`src/rtl/muldiv_sched.sv`:
```
// Multi-cycle arithmetic scheduler: issues one DIV/DIVU/MULT/MULTU/CLZ op,
// tracks the unit's busy handshake and is the single writer of HI/LO.
module muldiv_sched #(
    parameter int TIMEOUT = 64,
    parameter int ARM_MAX = 2
) (
    input  logic        clk,
    input  logic        reset,
    input  logic        op_valid,
    input  logic [2:0]  op_code,
    input  logic [31:0] op_wdata,
    output logic        op_ready,
    output logic        stall,
    output logic [4:0]  unit_start,
    input  logic [4:0]  unit_busy,
    input  logic [31:0] div_hi,
    input  logic [31:0] div_lo,
    input  logic [31:0] divu_hi,
    input  logic [31:0] divu_lo,
    input  logic [31:0] mult_hi,
    input  logic [31:0] mult_lo,
    input  logic [31:0] multu_hi,
    input  logic [31:0] multu_lo,
    input  logic [31:0] clz_result,
    output logic        hi_wea,
    output logic        lo_wea,
    output logic [31:0] hi_in,
    output logic [31:0] lo_in,
    output logic        gpr_wea,
    output logic [31:0] gpr_data,
    output logic        done,
    output logic        timeout_err
);

    typedef enum logic [2:0] {IDLE, ISSUE, ARM, RUN, COMMIT} state_t;

    localparam logic [9:0] TMO_LAST = 10'(TIMEOUT - 1);
    localparam logic [9:0] ARM_LAST = 10'(ARM_MAX - 1);

    state_t      state;
    logic [2:0]  op_q;
    logic [31:0] wdata_q;
    logic [9:0]  cnt;
    logic [9:0]  cnt_inc;
    logic        sel_busy;
    logic        accept;
    logic [31:0] hi_sel;
    logic [31:0] lo_sel;

    // {hi, lo, gpr} write enables committed for each op code
    function automatic logic [2:0] wr_mask(input logic [2:0] op);
        unique case (op)
            3'd0, 3'd1, 3'd2, 3'd3: wr_mask = 3'b110;
            3'd4:                   wr_mask = 3'b001;
            3'd5:                   wr_mask = 3'b100;
            3'd6:                   wr_mask = 3'b010;
            default:                wr_mask = 3'b000;
        endcase
    endfunction

    assign op_ready = (state == IDLE) && ~|unit_busy;
    assign stall    = (state != IDLE);
    assign accept   = op_valid && op_ready;
    assign cnt_inc  = (cnt == 10'h3FF) ? cnt : cnt + 10'd1;

    always_comb begin
        sel_busy = 1'b0;
        hi_sel   = '0;
        lo_sel   = '0;
        unique case (op_q)
            3'd0: begin sel_busy = unit_busy[0]; hi_sel = div_hi;   lo_sel = div_lo;   end
            3'd1: begin sel_busy = unit_busy[1]; hi_sel = divu_hi;  lo_sel = divu_lo;  end
            3'd2: begin sel_busy = unit_busy[2]; hi_sel = mult_hi;  lo_sel = mult_lo;  end
            3'd3: begin sel_busy = unit_busy[3]; hi_sel = multu_hi; lo_sel = multu_lo; end
            3'd4: sel_busy = unit_busy[4];
            3'd5: hi_sel = wdata_q;
            3'd6: lo_sel = wdata_q;
            default: ;
        endcase
    end

    assign hi_in    = hi_wea  ? hi_sel     : '0;
    assign lo_in    = lo_wea  ? lo_sel     : '0;
    assign gpr_data = gpr_wea ? clz_result : '0;

    always_ff @(posedge clk or negedge reset) begin
        if (!reset) begin
            state       <= IDLE;
            op_q        <= '0;
            wdata_q     <= '0;
            cnt         <= '0;
            unit_start  <= '0;
            hi_wea      <= 1'b0;
            lo_wea      <= 1'b0;
            gpr_wea     <= 1'b0;
            done        <= 1'b0;
            timeout_err <= 1'b0;
        end else begin
            unit_start  <= '0;
            hi_wea      <= 1'b0;
            lo_wea      <= 1'b0;
            gpr_wea     <= 1'b0;
            done        <= 1'b0;
            timeout_err <= 1'b0;
            unique case (state)
                IDLE: if (accept) begin
                    op_q    <= op_code;
                    wdata_q <= op_wdata;
                    unique case (1'b1)
                        op_code <= 3'd4: begin
                            state      <= ISSUE;
                            unit_start <= 5'(1) << op_code;
                        end
                        op_code == 3'd5, op_code == 3'd6: begin
                            state                     <= COMMIT;
                            done                      <= 1'b1;
                            {hi_wea, lo_wea, gpr_wea} <= wr_mask(op_code);
                        end
                        default: begin
                            done        <= 1'b1;
                            timeout_err <= 1'b1;
                        end
                    endcase
                end
                ISSUE: begin
                    state <= ARM;
                    cnt   <= '0;
                end
                ARM, RUN: begin
                    cnt <= cnt_inc;
                    if (cnt == TMO_LAST) begin
                        state       <= IDLE;
                        timeout_err <= 1'b1;
                    end else if (state == ARM && sel_busy) begin
                        state <= RUN;
                    end else if ((state == RUN && !sel_busy) ||
                                 (state == ARM && cnt == ARM_LAST)) begin
                        // zero-latency units fall through ARM straight to commit
                        state                     <= COMMIT;
                        done                      <= 1'b1;
                        {hi_wea, lo_wea, gpr_wea} <= wr_mask(op_q);
                    end
                end
                COMMIT: state <= IDLE;
                default: state <= IDLE;
            endcase
        end
    end

endmodule
```
`config.mk`:
```
export PLATFORM = ihp-sg13g2
export DESIGN_NAME = muldiv_sched
export DESIGN_NICKNAME = d
export VERILOG_FILES = /design/src/rtl/muldiv_sched.sv
export SDC_FILE = /design/constraint.sdc
export NUM_CORES = 1
export LEC_CHECK = 0
export ABC_AREA = 1
export BUFFER_PORTS_ARGS = -buffer_cell sg13g2_buf_4
export CORE_AREA = 18 18 161 164
export DETAILED_ROUTE_END_ITERATION = 6
export DIE_AREA = 0 0 179 182
export GPL_TIMING_DRIVEN = 1
export PLACE_DENSITY = 0.82
export SLEW_MARGIN = 15
export SYNTH_ARGS = -nofsm -noshare
export SYNTH_HDL_FRONTEND = slang
export SYNTH_SLANG_ARGS = --single-unit
```
`constraint.sdc`:
```
create_clock -name clk -period 1.6 [get_ports clk]
set_clock_uncertainty 0.15 [all_clocks]
set_input_delay 0.32 -clock clk [delete_from_list [all_inputs] [get_ports clk]]
set_output_delay 0.32 -clock clk [all_outputs]
set_load 0.05 [all_outputs]
```
[Yosys cells after proc, flatten, opt, wreduce, memory -nomap -nowiden]
Cells that the tools add are included.
Cells by class
  add/subtract/negate cells: 1
  magnitude comparators: 1
  equal/unequal tests: 22
  shift-type cells: 1
  muxes and demuxes: 47
  reduce and logical (&&, ||, !) cells: 22
Operators with widths (count)
  $pmux 32 s5: 2
  $mux 32: 3
  $pmux 3 s4: 2
  $mux 1: 23
  $pmux 10 s2: 1
  $eq 3x2->1 const B: 6
  $eq 3x3->1 const B: 6
  $mux 5: 3
  $mux 3: 4
  $add 10x1->10 const B: 1
  $eq 10x1->1 const B: 1
  $eq 10x10->1 const B: 1
  $eq 10x6->1 const B: 1
  $mux 10: 1
  $pmux 1 s2: 5
  $eq 3x1->1 const B: 3
  $logic_not 3->1: 3
  $pmux 3 s3: 1
  $reduce_or 4->1: 2
  $pmux 3 s2: 1
  $logic_and 1x1->1: 5
  $pmux 1 s5: 1
  $reduce_or 5->1: 1
  $shl 1x3->5 const A: 1
  12 further kinds: 16
Storage, ports and cells
  flip-flop bits (word level): 58
  bits of input ports: 331
  output and inout bits: 108
  word-level logic and storage cells: 104

[Longest topological paths before layout]
Gate-level depths: netlist of the first run.
  depth in word-level cells: 9
  depth in mapped cells: 14
  gate-level depth less buffers: 12

[Worst setup path after synthesis of the first run]
OpenSTA, ideal clock, no wires.
  path type: register -> register
  start: register state[2]
  end: register wdata_q[12]
  library setup time: 118 ps
  arrival time: 1467 ps
  data required time: 1332 ps
  slack: -135 ps
  cell stages (with the launch flop): 8
  buffers on the path: 2
  clock period less this slack: 1735 ps
  cell sequence: dfrbpq_1 nor3_2 inv_1 nor4_2 nand2_1 buf_1 buf_2 mux2_1
Between the ends
  word-level cells in the longest chain between the ends: 4
Ends and longest elaborated chain
  start, declared: RTL line 40  | state_t state;
  start signal, assigned: RTL line 88  | state <= IDLE;
  start signal, assigned: RTL line 111  | state <= ISSUE;
  start signal, assigned: RTL line 115  | state <= COMMIT;
  $logic_not 3->1: RTL line 61  | assign op_ready = (state == IDLE) && ~|unit_busy;
  $logic_and 1x1->1: RTL line 61
  via op_ready: RTL line 12  | output logic op_ready,
  $logic_and 1x1->1: RTL line 63  | assign accept = op_valid && op_ready;
  $reduce_and 2->1 (no source line)
  end signal, assigned: RTL line 108  | wdata_q <= op_wdata;
  end, declared: RTL line 42  | logic [31:0] wdata_q;
The timed path passes the listed nets, and every way through them passes these cells.
A chain may end at the register's enable or synchronous reset.

[Worst setup path after layout of the first run]
  start: register op_q[1]
  end: output lo_in[22]
Between the ends
  word-level cells in the longest chain between the ends: 3
  elaborated cells between the ends (all ways): 7
  classes of those cells: 4 x eq/ne; 2 x mux; 1 x reduce/logical
Ends and longest elaborated chain
  start, declared: RTL line 41  | logic [2:0] op_q;
  start signal, assigned: RTL line 107  | op_q <= op_code;
  $eq 3x3->1 (tied with other cells): RTL line 70  | unique case (op_q)
  $pmux 32 s5 (*): RTL line 70
  $mux 32 (*): RTL line 83  | assign lo_in = lo_wea ? lo_sel : '0;
  end, declared: RTL line 28  | output logic [31:0] lo_in,
Every way passes the cells marked *; elsewhere a longest branch is shown, timed or not.

==> summary.md, run 1 <==
| Metric | Value |
|---|---|
| Cell variety after synth | `27` |
| # nets final | `1522` |
| Global-route wire length before repair | `63800 um` |
| CP Max Fanout | `8` |
| Global-route usage over all layers | `18.4%` |
| Final worst slack | `-0.342 ns` |
| Metal4 wire length | `6290 um` |
| Final Hold Viols | `0` |
| Vias in the first global route | `7213` |
| Fin crit share | `121%` |
| DRT Wirelength | `50100 um` |
| Total nets after synthesis | `980` |
| Synth Register Bits | `58` |
| Cells after Synth | `649` |
| Initial Util | `41.0%` |
| Endpoint type of the worst setup path | `output port` |
| Hold Crit Class | `in -> reg` |
| Area of the mapped netlist | `0.00839 mm2` |
| Crit path kind | `reg -> out` |
| Clk buf depth | `2` |
| Total clock buffers created by CTS | `17` |
| Max-cap violation count | `0` |
| Max-fanout violation count | `1` |
| Vias | `8014` |
| Critical Path Max Stage Delay | `0.25 ns` |
| Metal2 wire length | `22500 um` |
| Min cycle time layout | `1.94 ns` |
| RSZ-0062 raised after global routing | `yes` |
| Initial antenna violation count | `0` |
| Slew margin rel. | `88.9%` |
| GP Congestion | `0.621` |
| # diodes | `0` |
| Die X | `179 um` |
| # IOs | `439` |
| Critical path, cell by cell | `buf_1, nor2_2, nand2_2, inv_4, buf_8, buf_8, a221oi_1, a21oi_2, buf_4` |
| Drt pass-1 iters | `5` |
| Fin area | `0.0181 mm2` |
| Sequential cell area fraction in the yosys report | `33.9%` |
| Achievable frequency | `515 MHz` |
| WHS | `0.0494 ns` |
| Largest net degree at the start of global routing | `17` |
| Htree depth | `4` |
| Vias per inst | `6.71` |
| CP Launch Type | `flip-flop` |
| Full die area | `0.0326 mm2` |
| Commonest non-fill, non-tap cell in the layout | `buf_4` |
| Family with the most delay on the worst path | `buffers and inverters` |
| Fill count | `570` |
| Total gr overflow | `0` |
| Outcome | `finished, violations left` |
| Number of cell rows | `38` |
| Final antenna-violating net count | `0` |
| Worst endpoint required time | `1.13 ns` |
| Die Y | `182 um` |
| Clock root cell | `buf_8` |
| TritonCTS Sinks | `58` |
| CP max-delay cell | `a221oi_1` |
| WL per Instance | `41.9 um` |
| Power per cell area | `480 mW/mm2` |
| CTS tree | `done` |
| Ys Warns | `1` |
| WP data arrival | `1.47 ns` |
| Reg clk slew, reported paths | `0.03 ns` |
| Placed cell area | `0.0158 mm2` |
| Peak supply drop | `9.29 mV` |
| Starting DRT DRC Count | `951` |
| Worst slew pin tran | `0.279 ns` |
| Hpwl dp | `37800 um` |
| Final Max Slew Viols | `0` |
| Setup-failing EPs final | `70` |
| Tap Cells | `0` |
| DR DRC count | `0` |
| Insertion delay to the later sink of the worst-skew pair | `0.29 ns` |
| I/O Buffers | `438` |
| Post-Route Setup TNS | `-14.49 ns` |
| Most frequent cells in the layout | `394 x buf_4, 100 x a22oi_1, 96 x buf_8` |
| CP dominant cell by count | `buf_8` |
| Core ar. | `0.0205 mm2` |
| Area Growth Syn to Fin | `115%` |
| Share of layout cells above drive strength 1 | `53.1%` |
| Syn avg cell area | `12.9 um2` |
| Failing checks | `fanout limit, setup timing` |
| Leak | `430 nW` |
| Metal3 wire length | `21100 um` |
| Sum of buffers and inverters on the critical path | `5` |
==> state kept, by name (all words and copies together) (netlist names) <==
name and flops:
hi_wea 1, cnt 10, timeout_err 1, op_q 3, wdata_q 32, done 1, state 3, lo_wea 1
unit_start 5, gpr_wea 1
==> cells in the mapped netlist (all sizes together) <==
cell type | n | area [um2]
nand2 | 111 | 816
and2 | 19 | 172
nand2b | 7 | 63.5
nor3 | 4 | 43.5
nor4 | 6 | 76.2
buf | 53 | 432
a22oi | 100 | 1080
mux2 | 32 | 581
a221oi | 29 | 421
nor2 | 31 | 240
inv | 58 | 319
nand3 | 48 | 435
o21ai | 7 | 63.5
dfrbpq | 58 | 2840
nand3b | 2 | 25.4
a21oi | 50 | 459
nor2b | 32 | 290
nand4 | 2 | 21.8
==> routing by layer <==
metal	global-route usage [%]	share of wire, %	up-vias
Metal1	-	-	3454
Metal2	45.5	45	3834
Metal3	27.6	42	706
Metal4	2.27	13	20
Metal5	0.0991	0.55	-
==> cells by family after synthesis <==
kind of cell / count (synthesis) / share of synthesized area (%)
multiplexers: 32 / 6.92
AO/OA/AOI/OAI: 186 / 24.2
buffers and inverters: 111 / 8.96
flip-flops: 58 / 33.9
AND/OR/NAND/NOR: 262 / 26.0
==> path summary, 6_finish.rpt <==
check                           startpoint       endpoint  slack [ns]  cells past startpoint
max in group asynchronous            reset    wdata_q[12]        0.73                      3
worst max-delay path               op_q[1]      lo_in[22]       -0.34                      9
worst min register to register      cnt[3]         cnt[3]        0.16                      2
worst max register to register     op_q[1]       state[0]       -0.12                     12
worst min-delay path            op_code[1]  unit_start[4]        0.05                      2
min in group asynchronous            reset         cnt[9]        0.09                      1
==> through the flow <==
| step | power (W) | cells | worst slack, ns | util, % |
|---|---|---|---|---|
| 4_1_cts | 0.00816 | 1179 | -0.226 | 85.7 |
| 5_1_grt | 0.00894 | 1195 | -0.376 | 88.2 |
| 3_5_place_dp | 0.00579 | 1145 | -0.0190 | 77.0 |
| 6_report | 0.00866 | 1195 | -0.342 | 88.2 |
| 3_3_place_gp | 0.00574 | 1144 | 0.0422 | 77.0 |
| 2_1_floorplan | 0.00425 | 649 | -0.0687 | - |
==> area by class of cell <==
type	instances	area, um2	area share (%)
Multi-Input combinational cell	480	5180	28.7
Clock buffer	17	749	4.15
Clock inverter	6	32.7	0.181
Inverter	58	347	1.92
Timing Repair Buffer	576	8900	49.3
Sequential cell	58	2850	15.8
==> worst reg2reg max path, delay by kind of cell (launching register included) <==
kind | cells | stage delay, ns
AND/OR/NAND/NOR | 8 | 0.85
flip-flops | 1 | 0.21
AO/OA/AOI/OAI | 1 | 0.11
buffers and inverters | 3 | 0.27
==> timing repair <==
action / CTS / global route
resized for setup: 123 / 61
gates cloned: 0 / 0
hold endpoints to repair: 0 / 1
pin swaps: 26 / 33
setup endpoints to repair: 64 / 77
hold buffers: 0 / 1
setup buffers: 11 / 15
==> power breakdown <==
part / switching [W] / total (W) / internal (W)
clock network: 0.000587 / 0.00209 / 0.00150
registers: 0.000290 / 0.00276 / 0.00247
logic: 0.00203 / 0.00381 / 0.00178
total: 0.00291 / 0.00866 / 0.00576
No activity file was read; power rests on OpenSTA's default activity.
==> inputs of run 2 (changes only) <==
CORE_AREA = 18 18 156 159   (was 18 18 161 164)
DIE_AREA = 0 0 174 177   (was 0 0 179 182)
PLACE_DENSITY = 0.87   (was 0.82)
SKIP_CTS_REPAIR_TIMING = 1   (was default)
clock period = 2.4 ns   (was 1.6 ns; I/O delays follow)
==> run 2 against run 1 <==
The flow finishes with violations (fanout limit); total power is 42% lower; cell area is 12% lower; via count is 12% lower; combinational power is 51% lower; count of clock-buffer cells in the layout stayed put; flip-flop and latch count stayed put; final cell count is 4.1% lower; clock power is 34% lower; worst setup slack better by 0.42 ns; wire length is 18% lower; hold slack better by 0.12 ns; sequential power is 34% lower; critical endpoint is now lo_in[26].
==> summary.md, run 2 (synthesis results as in run 1) <==
| Metric | Value |
|---|---|
| Power per cell area | `320 mW/mm2 (-33%)` |
| DRT Wirelength | `41300 um (-18%)` |
| Commonest non-fill, non-tap cell in the layout | `buf_4` |
| Metal3 wire length | `18200 um (-14%)` |
| Area Growth Syn to Fin | `88.3%` |
| Biggest register | `wdata_q` |
| Failing checks | `fanout limit` |
| Dpl ws | `0.353 ns (+0.372 ns)` |
| R2r startpoint | `op_q[0]` |
| Vias in the first global route | `6728 (-6.7%)` |
| Peak supply drop | `7.02 mV (-24%)` |
| Hold Crit Class | `reg -> reg` |
| Worst slew pin tran | `0.241 ns (-0.0382 ns)` |
| Final Hold Viols | `0 (unchanged)` |
| Placed insts | `1123 (-1.9%)` |
| Full die area | `0.0308 mm2 (-5.5%)` |
| Core ar. | `0.0193 mm2 (-5.9%)` |
| Max reg flops | `32 (unchanged)` |
| Setup-failing EPs final | `0 (-100%)` |
| Global-route usage over all layers | `17.6% (-0.84 points)` |
| Post-Route Setup TNS | `0 ns (+14.49 ns)` |
| CP dominant cell by count | `buf_2` |
| Largest net degree at the start of global routing | `17 (unchanged)` |
| Leak | `387 nW (-9.9%)` |
| Insertion delay to the later sink of the worst-skew pair | `0.29 ns (about the same)` |
| Worst endpoint required time | `1.77 ns (+0.64 ns)` |
| Crit path kind | `reg -> out` |
| WHS | `0.165 ns (+0.115 ns)` |
| # diodes | `0 (unchanged)` |
| Total gr overflow | `0 (unchanged)` |
| Largest regs | `wdata_q x32, cnt x10, unit_start x5` |
| Drt pass-1 iters | `5 (unchanged)` |
| Share of layout cells above drive strength 1 | `42.9% (-10 points)` |
| Metal2 wire length | `19800 um (-12%)` |
| Total clock buffers created by CTS | `17 (unchanged)` |
| Max-fanout violation count | `1 (unchanged)` |
| Min cycle time layout | `2.32 ns` |
| Family with the most delay on the worst path | `buffers and inverters` |
| CP max-delay cell | `dfrbpq_1` |
| Clock root cell | `buf_8` |
| Final worst slack | `0.0805 ns (+0.422 ns)` |
| Starting DRT DRC Count | `586 (-38%)` |
| Die X | `174 um (-2.8%)` |
| Metal4 wire length | `3240 um (-48%)` |
| Endpoint type of the worst setup path | `output port` |
| Most frequent cells in the layout | `439 x buf_4, 108 x nand2_1, 100 x a22oi_1` |
| Critical path, cell by cell | `inv_1, nand2_1, nor2_1, buf_2, buf_2, buf_1, a22oi_1, a21oi_1, buf_4` |
| Reg clk slew, reported paths | `0.03 ns (about the same)` |
| Die Y | `177 um (-2.7%)` |
| Critical Path Max Stage Delay | `0.22 ns (-0.03 ns)` |
| Vias per inst | `6.13 (-8.6%)` |
| Slew margin rel. | `90.4% (+1.5 points)` |
| # IOs | `439 (unchanged)` |
| Htree depth | `4 (unchanged)` |
| Number of cell rows | `37 (-2.6%)` |
| WL per Instance | `36.1 um (-14%)` |
| Achievable frequency | `431 MHz` |
| RSZ-0062 raised after global routing | `no` |
| Final Max Slew Viols | `0 (unchanged)` |
| WP data arrival | `1.69 ns (+0.22 ns)` |
| Max-cap violation count | `0 (unchanged)` |
| I/O Buffers | `438 (unchanged)` |
| TritonCTS Sinks | `58 (unchanged)` |
| Final cell count without fillers | `1146 (-4.1%)` |
| GP Congestion | `0.699 (+12%)` |
| Outcome | `finished, violations left` |
| Sum of buffers and inverters on the critical path | `5 (unchanged)` |
| CTS tree | `done` |
| Final antenna-violating net count | `0 (unchanged)` |
| Initial antenna violation count | `0 (unchanged)` |
| Initial Util | `43.5% (+2.6 points)` |
| Fin crit share | `96.6%` |
| Global-route wire length before repair | `57500 um (-10%)` |
| DR DRC count | `0 (unchanged)` |
| # nets final | `1473 (-3.2%)` |
| Vias | `7027 (-12%)` |
| Hpwl dp | `35400 um (-6.5%)` |
| CP Launch Type | `flip-flop` |
| Clk buf depth | `2 (unchanged)` |
| Hold_sp | `cnt[6]` |
| Tap Cells | `0 (unchanged)` |
| CP Max Fanout | `8 (unchanged)` |
| Beginning of the critical path | `op_q[0]` |
==> run 2: through the flow <==
| stage | instance area, um2 | total power, W | util, % |
|---|---|---|---|
| 2_1_floorplan | 8390 | 0.00280 | - |
| 3_3_place_gp | 15000 | 0.00360 | 77.8 |
| 3_5_place_dp | 15000 | 0.00362 | 77.8 |
| 4_1_cts | 15800 | 0.00502 | 81.9 |
| 5_1_grt | 15800 | 0.00526 | 82.0 |
| 6_report | 15800 | 0.00505 | 82.0 |
==> run 2: power breakdown <==
part / internal [W] / switching [W]
sequential: 0.00164 / 0.000181
combinational: 0.000808 / 0.00105
clock: 0.00100 / 0.000364
==> run 2: worst reg2reg max path, stage delays in order (launching register included) <==
cell and delay (ns):
dfrbpq_1 0.24, nand2_1 0.14, nor2_2 0.15, buf_2 0.17, buf_2 0.15, nand2_1 0.08
nand2_1 0.07, nor3_1 0.07, nor2b_1 0.10, nand3_1 0.18, nand2_1 0.09, nand2_1 0.06
nand2_1 0.03
==> run 2: worst paths after layout <==
kind	endpoint	slack, ns	cells past startpoint
setup reg to reg	state[0]	0.59	12
hold / removal	cnt[6]	0.16	2
setup / recovery	lo_in[26]	0.08	9
hold reg to reg	cnt[6]	0.16	2
min in group asynchronous	cnt[4]	0.24	1
max in group asynchronous	wdata_q[9]	1.24	4
==> run 2: layout make-up <==
type | count | area, um2
multi-input combinational | 480 | 4810
clock buffer | 17 | 749
clock inverter | 6 | 32.7
timing repair buffer | 527 | 7050
sequential | 58 | 2840
fill | 824 | 3470
inverter | 58 | 319
==> run 2: layer usage <==
metal,part of all wire (%),up-vias,global-route usage (%)
Metal1,-,3347,-
Metal4,7.8,12,2.23
Metal5,0.28,-,0.158
Metal2,48,3301,43.6
Metal3,44,367,26.7
==> inputs of run 3 (changes only) <==
--- a/config.mk
+++ b/config.mk
@@ -8,4 +8,5 @@
 export ABC_AREA = 1
 export BUFFER_PORTS_ARGS = -buffer_cell sg13g2_buf_4
+export CAP_MARGIN = 15
 export CORE_AREA = 18 18 156 159
 export DETAILED_ROUTE_END_ITERATION = 6
==> constraint.sdc (replaced) <==
create_clock -name clk -period 2.4 [get_ports clk]
set_clock_uncertainty 0.15 [all_clocks]
set_input_delay 0.12 -clock clk [delete_from_list [all_inputs] [get_ports clk]]
set_output_delay 0.12 -clock clk [all_outputs]
set_load 0.05 [all_outputs]
==> run 3 against run 2 <==
The run still ends with fanout limit unresolved; worst setup slack got worse by 0.0069 ns; first-iteration DRC count increased by 26%; global-route usage decreased by 0.096 points; register-to-register slack got worse by 0.23 ns; wire length increased by 5.0%; non-clock buffer count grew 32; critical path depth grew 1.
==> summary.md, run 3 (synthesis results as in run 1) <==
| Metric | Value |
|---|---|
| Max-cap violation count | `0 (unchanged)` |
| Worst endpoint required time | `2.13 ns (+0.36 ns)` |
| Crit path to | `hi_in[29]` |
| Fill count | `718 (-13%)` |
| Clk buf depth | `2 (unchanged)` |
| Crit path kind | `reg -> out` |
| Final antenna-violating net count | `0 (unchanged)` |
| I/O Buffers | `438 (unchanged)` |
| Achievable frequency | `430 MHz (-0.30%)` |
| Reg clk slew, reported paths | `0.03 ns (about the same)` |
| CP Max Fanout | `8 (unchanged)` |
| Number of cell rows | `37 (unchanged)` |
| Core ar. | `0.0193 mm2 (unchanged)` |
| Clock root cell | `buf_8` |
| RR Endpoint | `unit_start[4]` |
| Cells on worst reg2reg path | `8 (-4)` |
| Final Max Slew Viols | `0 (unchanged)` |
| Largest net degree at the start of global routing | `17 (unchanged)` |
| Power, Total | `0.00508 W (+0.61%)` |
| Max-fanout violation count | `1 (unchanged)` |
| # IOs | `439 (unchanged)` |
| Htree depth | `4 (unchanged)` |
| Insertion delay to the later sink of the worst-skew pair | `0.29 ns (about the same)` |
| Commonest non-fill, non-tap cell in the layout | `buf_4` |
| Hold Crit Class | `in -> reg` |
| Total clock buffers created by CTS | `17 (unchanged)` |
| Die Y | `177 um (unchanged)` |
| Biggest register | `wdata_q` |
| # nets final | `1505 (+2.2%)` |
| Most frequent cells in the layout | `439 x buf_4, 108 x nand2_1, 100 x a22oi_1` |
| Max reg flops | `32 (unchanged)` |
| Drt pass-1 iters | `5 (unchanged)` |
| Final Hold Viols | `0 (unchanged)` |
| Tap Cells | `0 (unchanged)` |
| Beginning of the critical path | `op_q[1]` |
| Dpl ws | `0.568 ns (+0.215 ns)` |
| Power per cell area | `311 mW/mm2 (-2.8%)` |
| # diodes | `0 (unchanged)` |
| Critical path, cell by cell | `inv_1, nor2_1, nand2_1, inv_1, buf_1, buf_1, a22oi_1, nand3_1, and2_1, buf_4` |
| Largest regs | `wdata_q x32, cnt x10, unit_start x5` |
| TritonCTS Sinks | `58 (unchanged)` |
| DR DRC count | `0 (unchanged)` |
| Vias per inst | `6.29 (+2.5%)` |
| Failing checks | `fanout limit` |
| WHS | `0.0578 ns (-0.107 ns)` |
| Setup-failing EPs final | `0 (unchanged)` |
| Die X | `174 um (unchanged)` |
| CP max-delay cell | `dfrbpq_1` |
| WP data arrival | `2.06 ns (+0.37 ns)` |
| Initial antenna violation count | `0 (unchanged)` |
| Share of layout cells above drive strength 1 | `39.9% (-3.0 points)` |
| Reg2reg setup slack | `0.36 ns (-0.23 ns)` |
| Critical Path Max Stage Delay | `0.25 ns (+0.03 ns)` |
| Slew margin rel. | `85.9% (-4.5 points)` |
| Global-route usage over all layers | `17.5% (-0.096 points)` |
| CP Launch Type | `flip-flop` |
| Endpoint type of the worst setup path | `output port` |
| CTS tree | `done` |
| Multi-input gate area | `0.00480 mm2 (-0.23%)` |
| Leak | `380 nW (-2.0%)` |
| Global-route wire length before repair | `56800 um (-1.1%)` |
| Initial Util | `43.5% (unchanged)` |
| Total gr overflow | `0 (unchanged)` |
| Full die area | `0.0308 mm2 (unchanged)` |
| Min cycle time layout | `2.33 ns (+0.00695 ns)` |
| Peak supply drop | `5.81 mV (-17%)` |
| Fin crit share | `96.9% (+0.29 points)` |
| R2r startpoint | `state[0]` |
| Sequential Area | `0.00284 mm2 (unchanged)` |
| GP Congestion | `0.686 (-1.9%)` |
| DRT Wirelength | `43400 um (+5.0%)` |
| Vias | `7404 (+5.4%)` |
| Area Growth Syn to Fin | `94.9%` |
| Hpwl dp | `35900 um (+1.4%)` |
| Final worst slack | `0.0736 ns (-0.00695 ns)` |
| Worst slew pin tran | `0.354 ns (+0.113 ns)` |
| Starting DRT DRC Count | `739 (+26%)` |
| Vias in the first global route | `6704 (-0.36%)` |
| Outcome | `finished, violations left` |
| WL per Instance | `36.8 um (+2.1%)` |
==> run 3: cell types whose count changed in the layout (fill, tap and decap cells not counted), sizes merged <==
cell | previous run | this run
dlygate4sd3 | 0 | 40
buf | 544 | 536
==> run 3: power breakdown <==
group / total (W) / internal [W] / switching, W
combinational: 0.00189 / 0.000820 / 0.00107
sequential: 0.00183 / 0.00164 / 0.000182
clock: 0.00137 / 0.00100 / 0.000367
==> run 3: worst max-delay path, delay by kind of cell, from the launching register on <==
kind,cells,cell delay [ns]
buf+inv,5,0.91
simple gates,4,0.50
flops,1,0.25
compound gates,1,0.10
==> run 3: how the worst min path moves through the flow <==
stage | from | endpoint | slack [ns] | cells past startpoint
2_1_floorplan | op_code[1] | unit_start[4] | 0.03 | 1
3_3_place_gp | op_code[0] | unit_start[4] | 0.13 | 2
3_5_place_dp | op_code[1] | unit_start[4] | 0.13 | 2
4_1_cts | op_code[0] | unit_start[4] | -0.18 | 2
5_1_grt | unit_busy[0] | unit_start[3] | 0.04 | 4
6_report | unit_busy[3] | unit_start[3] | 0.06 | 4
==> run 3: cell type report <==
type | count | area share, %
timing repair buffer | 559 | 46.5
multi-input combinational | 480 | 29.3
sequential | 58 | 17.4
clock buffer | 17 | 4.58
inverter | 58 | 1.95
clock inverter | 6 | 0.200
==> run 3: through the flow <==
stage          cell area, um2  util [%]  instances  TNS (ns)
3_3_place_gp            14900      77.4       1115         0
3_5_place_dp            14900      77.4       1115         0
6_report                16300      84.9       1178         0
2_1_floorplan            8390         -        649         0
5_1_grt                 16300      84.9       1178   -0.0417
4_1_cts                 15700      81.5       1138         0
==> run 3: metal layers <==
layer	routed length (um)	GRT usage [%]	up-vias	part of all wire, %
Metal2	20000	42.9	3478	46
Metal5	112	0.238	-	0.26
Metal4	4500	1.79	16	10
Metal3	18800	27.1	505	43
Metal1	-	-	3405	-
